===== src/rtl/game_timer_pkg.sv =====
// Shared types and constants for the game clock and score display.
package game_timer_pkg;

    typedef enum logic [1:0] {
        S_IDLE    = 2'd0,
        S_RUN     = 2'd1,
        S_PAUSE   = 2'd2,
        S_EXPIRED = 2'd3
    } gclk_state_t;

    localparam int CNT_W   = 10;
    localparam int BCD_W   = 12;
    localparam int MAX_SEC = 999;

    // Clamp an 11-bit intermediate seconds value to the 3-digit display range.
    function automatic logic [CNT_W-1:0] satToMax(input logic [CNT_W:0] value);
        logic [CNT_W:0] maxExt;
        maxExt = (CNT_W+1)'(MAX_SEC);
        if (value > maxExt) begin
            return maxExt[CNT_W-1:0];
        end else begin
            return value[CNT_W-1:0];
        end
    endfunction

endpackage


===== src/rtl/bin_to_bcd3.sv =====
// Combinational 10-bit binary to 3-digit BCD (double-dabble); shared with the score display.
module bin_to_bcd3
    import game_timer_pkg::*;
(
    input  logic [CNT_W-1:0] bin,
    output logic [BCD_W-1:0] bcd
);

    // Shift-and-add-3 over all input bits, MSB first.
    always_comb begin
        logic [BCD_W-1:0] acc;
        acc = '0;
        for (int i = CNT_W - 1; i >= 0; i--) begin
            for (int d = 0; d < 3; d++) begin
                if (acc[4*d +: 4] > 4'd4) begin
                    acc[4*d +: 4] = acc[4*d +: 4] + 4'd3;
                end else begin
                    acc[4*d +: 4] = acc[4*d +: 4];
                end
            end
            acc = {acc[BCD_W-2:0], bin[i]};
        end
        bcd = acc;
    end

endmodule


===== src/rtl/game_clock_ctrl.sv =====
// Game-clock controller: one-second prescaler, idle/run/pause/expired sequencing,
// round-robin time-bonus arbitration and saturating remaining-seconds count.
module game_clock_ctrl
    import game_timer_pkg::*;
#(
    parameter int CLK_HZ    = 31_500_000,
    parameter int START_SEC = 90,
    parameter int BONUS_SEC = 30,
    parameter int NUM_REQ   = 3,
    parameter int WARN_SEC  = 10
) (
    input  logic               clk,
    input  logic               resetN,
    input  logic               startN,
    input  logic               pause,
    input  logic [NUM_REQ-1:0] add_req,
    output logic [NUM_REQ-1:0] add_ack,
    output logic [BCD_W-1:0]   sec_bcd,
    output logic               running,
    output logic               one_sec,
    output logic               time_up,
    output logic               low_time
);

    localparam int PW = (CLK_HZ > 1) ? $clog2(CLK_HZ) : 1;
    localparam int RW = (NUM_REQ > 1) ? $clog2(NUM_REQ) : 1;
    localparam logic [PW-1:0]    PRESC_MAX = PW'(CLK_HZ - 1);
    localparam logic [CNT_W-1:0] START_CNT = CNT_W'(START_SEC);
    localparam logic [CNT_W:0]   BONUS_EXT = (CNT_W+1)'(BONUS_SEC);

    gclk_state_t      state, stateNext;
    logic [CNT_W-1:0] cnt, cntNext, cntUpd;
    logic [PW-1:0]    presc, prescNext;
    logic [RW-1:0]    rr, rrNext, rrAdv;
    logic             timeUpReg, timeUpNext;
    logic             tick, grantValid, active;
    logic [CNT_W:0]   sum;

    assign active = (state == S_RUN) || (state == S_PAUSE);
    assign tick   = (state == S_RUN) && (presc == PRESC_MAX);

    // Round-robin grant: first asserted request at or after rr, with wrap.
    always_comb begin
        int idx;
        int nxt;
        add_ack    = '0;
        grantValid = 1'b0;
        rrAdv      = rr;
        idx        = 0;
        nxt        = 0;
        if (active) begin
            for (int i = 0; i < NUM_REQ; i++) begin
                idx = (int'(rr) + i) % NUM_REQ;
                if (!grantValid && add_req[idx]) begin
                    grantValid   = 1'b1;
                    add_ack[idx] = 1'b1;
                    nxt          = (idx + 1) % NUM_REQ;
                    rrAdv        = RW'(nxt);
                end else begin
                    grantValid = grantValid;
                end
            end
        end else begin
            grantValid = 1'b0;
        end
    end

    // Count update: 11 bits so a bonus near the top cannot wrap before clamping.
    always_comb begin
        sum    = {1'b0, cnt} - {{CNT_W{1'b0}}, tick} + (grantValid ? BONUS_EXT : (CNT_W+1)'(0));
        cntUpd = satToMax(sum);
    end

    // Phase sequencing; expiry takes priority over a simultaneous pause request.
    always_comb begin
        stateNext  = state;
        cntNext    = cnt;
        prescNext  = presc;
        rrNext     = rr;
        timeUpNext = 1'b0;
        case (state)
            S_IDLE, S_EXPIRED: begin
                if (!startN) begin
                    stateNext = S_RUN;
                    cntNext   = START_CNT;
                    prescNext = '0;
                end else begin
                    stateNext = state;
                end
            end
            S_RUN: begin
                cntNext   = cntUpd;
                rrNext    = rrAdv;
                prescNext = tick ? '0 : presc + PW'(1);
                if (sum == '0) begin
                    stateNext  = S_EXPIRED;
                    timeUpNext = 1'b1;
                end else if (pause) begin
                    stateNext = S_PAUSE;
                end else begin
                    stateNext = S_RUN;
                end
            end
            S_PAUSE: begin
                cntNext = cntUpd;
                rrNext  = rrAdv;
                if (!pause) begin
                    stateNext = S_RUN;
                end else begin
                    stateNext = S_PAUSE;
                end
            end
            default: begin
                stateNext = S_IDLE;
            end
        endcase
    end

    // State registers.
    always_ff @(posedge clk or negedge resetN) begin
        if (!resetN) begin
            state     <= S_IDLE;
            cnt       <= START_CNT;
            presc     <= '0;
            rr        <= '0;
            timeUpReg <= 1'b0;
        end else begin
            state     <= stateNext;
            cnt       <= cntNext;
            presc     <= prescNext;
            rr        <= rrNext;
            timeUpReg <= timeUpNext;
        end
    end

    bin_to_bcd3 u_bcd (
        .bin (cnt),
        .bcd (sec_bcd)
    );

    assign running  = (state == S_RUN);
    assign one_sec  = tick;
    assign time_up  = timeUpReg;
    assign low_time = active && (cnt != '0) && (int'(cnt) < WARN_SEC);

endmodule


===== config.mk =====
export PLATFORM = asap7
export DESIGN_NAME = game_clock_ctrl
export DESIGN_NICKNAME = d
export VERILOG_FILES = /design/src/rtl/game_timer_pkg.sv /design/src/rtl/bin_to_bcd3.sv /design/src/rtl/game_clock_ctrl.sv
export SDC_FILE = /design/constraint.sdc
export NUM_CORES = 1
export LEC_CHECK = 0
export ABC_CLOCK_PERIOD_IN_PS = 1100
export BUFFER_PORTS_ARGS = -buffer_cell BUFx4_ASAP7_75t_R
export CORE_UTILIZATION = 50
export CORNER = TC
export DETAILED_ROUTE_END_ITERATION = 10
export GPL_ROUTABILITY_DRIVEN = 0
export PLACE_DENSITY_LB_ADDON = 0.2
export SETUP_SLACK_MARGIN = 20.0
export SLEW_MARGIN = 20
export SYNTH_ARGS = -nofsm -noshare
export SYNTH_HDL_FRONTEND = slang
export SYNTH_SLANG_ARGS = --single-unit

===== constraint.sdc =====
# times in ps, capacitances in fF
create_clock -name clk -period 1100 [get_ports clk]
set_clock_uncertainty 5 [all_clocks]
set_input_delay 165 -clock clk [delete_from_list [all_inputs] [get_ports clk]]
set_output_delay 165 -clock clk [all_outputs]
set_load 1 [all_outputs]

After elaboration in Yosys (flattened, before gate mapping)
Index checks and enable logic that the tools add are counted.
Word-level totals
  input bits: 7
  output and inout port bits: 19
  logic and storage cells: 133
  flip-flop bits (word level): 40
Operators by class
  divide/modulo/power cells: 6
  reductions and logical operators: 20
  muxes and demuxes: 55
  add/subtract/negate cells: 20
  order comparisons: 20
  equality and inequality tests: 5
  bitwise operators: 2
Operators with widths (number)
  $mod 32x3->32 const B: 5
  $add 32x2->32 const B: 3
  $ge 32x1->1 const B: 3
  $lt 32x4->1 const B: 3
  $mux 25: 2
  $pmux 25 s2: 1
  $mux 4: 11
  $add 4x2->4 const B: 9
  $gt 4x3->1 const B: 9
  $mod 3x3->32 const B: 1
  $add 25x1->25 const B: 1
  $eq 25x25->1 const B: 1
  $mux 3: 7
  $mux 10: 2
  $pmux 10 s2: 1
  $mux 1: 17
  $mux 2: 6
  $add 11x5->11: 1
  $gt 11x10->1 const B: 1
  $logic_not 11->1: 1
  $sub 10x1->11: 1
  $lt 10x4->1 const B: 1
  $reduce_bool 10->1: 1
  $gt 3x3->1 const B: 3
  21 further kinds: 37

Depth between registers and ports, before layout
  depth after elaboration: 19
  mapped depth: 16
  gate-level depth less buffers: 15

Hierarchy
A second synthesis with hierarchy kept.
Second synthesis, totals
  cell total of the unflattened synthesis: 593
  area total of the unflattened synthesis: 70.246 µm²
By module, submodules not included
  game_clock_ctrl: area each 46.758 µm², cells each 369, instances 1, seq. area each 15.163 µm²
  bin_to_bcd3: area each 23.488 µm², cells each 224, instances 1, seq. area each 0.000 µm²

Worst setup path after synthesis
Ideal clock, no wire load.
  path kind: input to register
  start: input add_req[2]
  end: register cnt[0]
  arrival time: 640.1 ps
  required time: 1075.5 ps
  stages: 16
  setup time: 19.5 ps
  path buffers: 1
  setup slack: 435.4 ps
  cells stage by stage: BUFx2 > OR3x1 > AND2x4 > XNOR2x1 > AOI21x1 > INVx2 > FAx1 > OR3x1 > OR5x1 > OA21x2 > OA21x2 > XNOR2x2 > OR5x1 > AO21x1 > OA211x2 > NOR2x1
On the way
  cells in the longest elaborated chain, start to end: 18
RTL lines
  start, declared: RTL line game_clock_ctrl.sv:16  | input logic [NUM_REQ-1:0] add_req,
  $bmux 1 s2: RTL line game_clock_ctrl.sv:54  | if (!grantValid && add_req[idx]) begin
  $mux 1 (implied by the code) (2 in series): RTL line game_clock_ctrl.sv:54
  $mux 1: RTL line game_clock_ctrl.sv:54
  $mux 1: RTL line game_clock_ctrl.sv:51  | if (active) begin
  $logic_not 1->1: RTL line game_clock_ctrl.sv:54
  $logic_and 1x1->1: RTL line game_clock_ctrl.sv:54
  $mux 1: RTL line game_clock_ctrl.sv:54
  $mux 1: RTL line game_clock_ctrl.sv:51
  $logic_not 1->1: RTL line game_clock_ctrl.sv:54
  $logic_and 1x1->1: RTL line game_clock_ctrl.sv:54
  $mux 1 *: RTL line game_clock_ctrl.sv:54
  $mux 1 *: RTL line game_clock_ctrl.sv:51
  $mux 5 *: RTL line game_clock_ctrl.sv:70  | sum = {1'b0, cnt} - {{CNT_W{1'b0}}, tick} + (grantValid ? BONUS_EXT : (CNT_W+1)'(0));
  $add 11x5->11 *: RTL line game_clock_ctrl.sv:70
  $gt 11x10->1 *: RTL line game_timer_pkg.sv:19  | if (value > maxExt) begin
  $mux 10 *: RTL line game_timer_pkg.sv:19
  $pmux 10 s2 *: RTL line game_clock_ctrl.sv:81  | case (state)
  end signal, assigned: RTL line game_clock_ctrl.sv:129  | cnt <= cntNext;
  end, declared: RTL line game_clock_ctrl.sv:32  | logic [CNT_W-1:0] cnt, cntNext, cntUpd;
Every way passes the cells marked *; elsewhere a longest branch is shown, timed or not. The select of a mux whose other input is x is not followed.
A chain may end at the register's enable or synchronous reset.

Worst setup path in the final report
  start: register cnt[9]
  end: output sec_bcd[1]
On the way
  cells in the longest elaborated chain, start to end: 14
RTL lines
  $add 3x2->4 or $gt 3x3->1 (tied branches): RTL line bin_to_bcd3.sv:16, bin_to_bcd3.sv:15
  $mux 4 *: RTL line bin_to_bcd3.sv:15  | if (acc[4*d +: 4] > 4'd4) begin
  $gt 4x3->1 or $add 4x2->4 (tied branches): RTL line bin_to_bcd3.sv:15, bin_to_bcd3.sv:16
  $mux 4 *: RTL line bin_to_bcd3.sv:15
  $add 4x2->4 or $gt 4x3->1 (tied branches): RTL line bin_to_bcd3.sv:16, bin_to_bcd3.sv:15
  $mux 4 *: RTL line bin_to_bcd3.sv:15
  $add 4x2->4 or $gt 4x3->1 (tied branches): RTL line bin_to_bcd3.sv:16, bin_to_bcd3.sv:15
  $mux 4 *: RTL line bin_to_bcd3.sv:15
  $gt 4x3->1 or $add 4x2->4 (tied branches): RTL line bin_to_bcd3.sv:15, bin_to_bcd3.sv:16
  $mux 4 *: RTL line bin_to_bcd3.sv:15
  $add 4x2->4 or $gt 4x3->1 (tied branches): RTL line bin_to_bcd3.sv:16, bin_to_bcd3.sv:15
  $mux 4 *: RTL line bin_to_bcd3.sv:15
  $gt 4x3->1 *: RTL line bin_to_bcd3.sv:15
  $mux 4 *: RTL line bin_to_bcd3.sv:15
  end, declared: RTL line game_clock_ctrl.sv:18  | output logic [BCD_W-1:0] sec_bcd,
Every way passes the cells marked *; elsewhere a longest branch is shown, timed or not.

==> flow_summary_export.csv <==
group,metric,value,unit
run_status,outcome,"finished clean",
synthesis,yosys.area_share.simple,0.328,
routing,wl_m3,657,um
cts,cts_buffers,5,
timing,worst_pin_slew,213,ps
critical_path,worst-endpoint-arrival,688,ps
cts,cts_root_buffer,"BUFx4",
power,p_sw,0.273,mW
synthesis,synth_xor_xnor_area_share,0.0556,
layout,diodes,0,
synthesis,ys.flop_type,"DFFASRHQNx1",
power,seqPwrFrac,0.138,
cts,clock_latency,57,ps
power,p_clk_frac,0.052,
synthesis,ys_async_sr_fraction,1.00,
synthesis,synth_warnings,1,
grt,grt_start_max_net_pins,41,
synthesis,synthCells,537,
critical_path,path_max_fanout,26,
floorplan,core,125,um2
cts,cts_resized,0,
timing,fin_crit_sh,0.780,
critical_path,worstSetupStartpointType,"flip-flop",
power,p_leak,50.1,nW
synthesis,synth_common_cells,"INVx1 (43), OR3x1 (43), AO21x1 (41)",
timing,timing.fmax,1.17,GHz
cts,htree_levels,2,
power,fin_total_pwr,0.556,mW
floorplan,start_util,0.513,
timing,layout_setup_ws,242,ps
timing,rsz0062_at_grt,"false",
grt,grt-ovfl-total,0,
floorplan,die_x,13.3,um
flow_run,maxCapViolCount,0,
routing,drt_iter0_markers,186,
synthesis,synth_comb_area_leader,"simple AND/OR/NAND/NOR gates",
routing,postRouteAntennaNets,0,
critical_path,setup.worst_path.class,"flip-flop to output pin",
synthesis,yosys.area_share.adder,0.00729,
timing,hold_slack,51.9,ps
placement,port_buffers,25,
routing,drt_pass1_iterations,4,
timing,maxSlewHeadroom,0.335,
timing,slew_violations,0,
cts,tritoncts,"built",
cts,ctsHoldBuffers,0,
timing,setup_viol,0,
grt,grt_usage,0.0915,
min_path,hp-class,"flip-flop to flip-flop",
cts,postCtsSetupRepairBufs,0,
cts,clkSlewWorstSetupHoldPaths,25,ps
layout,drive_above_1_share,0.264,
grt,grt_pass1_wl,2200,um
layout,syn2layout_area_growth,7.13,%
floorplan,dieHeight,13.3,um
synthesis,synth_cell_types,39,
timing,tns,0,ps
routing,post-route-drc-count,0,
critical_path,crit_required,930,ps
synthesis,ys_seq_area_frac,0.237,
floorplan,die-area,177,um2
synthesis,synth_area_leader_cell,"DFFASRHQNx1",
routing,vias,5272,
power,peakVddDrop,4040,uV
synthesis,synthTopCellsByArea,"DFFASRHQNx1 (24%), OR3x1 (5.9%), AO21x1 (5.6%)",
power,power.density,8100,nW/um2
timing,fin_crit,858,ps
placement,dp_hpwl,996,um
routing,totalWireLength,1360,um
synthesis,synth_compound_area_frac,0.292,
routing,wl_m4,151,um
synthesis,netlist_area,64.0,um2
cts,clock-sinks,40,
routing,wl_per_cell,2.09,um
routing,top_layer_used,"M5",
placement,dp_cells,643,
critical_path,critPathCaptureType,"output pin",
power,swShare,0.491,
synthesis,synth_top_cell_area_share,0.237,
cts,clockBufferDepth,2,
power,p_int,0.283,mW
placement,post-place-ws,315,ps
synthesis,syn_area_per_cell,0.119,um2
grt,grt_pass1_vias,4522,
power,p_comb_frac,0.809,
timing,final_hold_viol_count,0,
routing,vias_per_cell,8.10,
floorplan,ios,26,
floorplan,rows,41,
layout,stdcell_count,651,
layout,final_nets,576,
synthesis,ys_ff_latch,40,
routing,wl_m2,541,um
-- cells in the final DEF (no fill, tap or decap), drive strengths merged, types with 4 or more instances in the layout --
| cell | synthesis | final |
|---|---|---|
| AOI221 | 4 | 4 |
| AND2 | 21 | 21 |
| AND4 | 18 | 18 |
| XOR2 | 6 | 6 |
| TIEHI | 1 | 40 |
| INV | 45 | 46 |
| NAND3 | 4 | 4 |
| AOI21 | 17 | 17 |
| DFFASRHQN | 40 | 40 |
| NAND2 | 38 | 38 |
| AO32 | 9 | 9 |
| OR5 | 10 | 10 |
| AND5 | 5 | 5 |
| OA211 | 13 | 13 |
| AO21 | 41 | 41 |
| NOR3 | 4 | 4 |
| OAI21 | 18 | 18 |
| BUF | 41 | 33 |
| XNOR2 | 16 | 16 |
| AND3 | 30 | 30 |
| OR4 | 11 | 11 |
| AO221 | 6 | 6 |
| AOI211 | 5 | 5 |
| OR2 | 18 | 18 |
| AO22 | 6 | 6 |
| NOR2 | 21 | 21 |
| OA21 | 34 | 34 |
| OR3 | 43 | 43 |
-- kinds of logic after synthesis --
logic type / Yosys count
compound gates: 162
xor+xnor: 22
fa+ha+maj: 3
buf+inv: 86
flops: 40
other cells: 1
simple gates: 223
-- through the flow --
| step | utilization | instance area (um2) |
|---|---|---|
| CTS | 0.549 | 68.6 |
| finish | 0.549 | 68.6 |
| global placement | 0.542 | 67.7 |
| global route | 0.549 | 68.6 |
| detailed placement | 0.542 | 67.7 |
| floorplan | - | 65.7 |
-- layer usage --
metal / vias up / track usage
M7: - / 0
M6: 0 / 0
M5: 0 / 0.00928
M4: 26 / 0.0188
M3: 335 / 0.176
M2: 2947 / 0.242
M1: 1964 / -
-- final timing paths --
path                                        from               endpoint  slack (ps)  cells past startpoint
max reg2reg                 state[1]$_DFFE_PN0P_     cnt[0]$_DFFE_PN0P_         457                     15
max in group asynchronous                 resetN     cnt[4]$_DFFE_PN1P_         909                      1
min reg2reg                presc[24]$_DFFE_PN0P_  presc[24]$_DFFE_PN0P_          52                      1
min in group asynchronous                 resetN  presc[18]$_DFFE_PN0P_         109                      1
max                           cnt[9]$_DFFE_PN0P_             sec_bcd[1]         242                     11
min                        presc[24]$_DFFE_PN0P_  presc[24]$_DFFE_PN0P_          52                      1
-- flip-flops by register name, indices dropped and copies added, names as in the netlist --
| signal | flops |
|---|---|
| cnt | 10 |
| presc | 25 |
| rr | 2 |
| state | 2 |
| time_up | 1 |
-- worst max-delay path, stage by stage, from the launching register on --
cell,delay [ps]
DFFASRHQNx1,137
INVx1,109
AND3x1,46
AO22x1,29
AOI221x1,45
AO32x1,45
OA33x2,57
OR4x1,42
OA21x2,21
OA211x2,40
XNOR2x1,22
BUFx4,30
-- cell type report --
type                    instances  area (um2)
multi-input cells             410        43.7
clock buffers                   7       0.860
clock inverters                 1      0.0729
well taps                      82        2.39
repair buffers                 26        2.64
fillers                       701        56.3
tie cells                      40        1.75
flip-flops and latches         40        15.2
inverters                      45        2.00
-- power by group through the flow --
| stage | clock (mW) | combinational [mW] | sequential, mW |
|---|---|---|---|
| floorplan | 0 | 0.410 | 0.0559 |
| global placement | 0 | 0.443 | 0.0773 |
| detailed placement | 0 | 0.447 | 0.0778 |
| CTS | 0.0292 | 0.449 | 0.0768 |
| global route | 0.0303 | 0.471 | 0.0787 |
| finish | 0.0290 | 0.450 | 0.0769 |
Power figures use the tool's default switching activity.
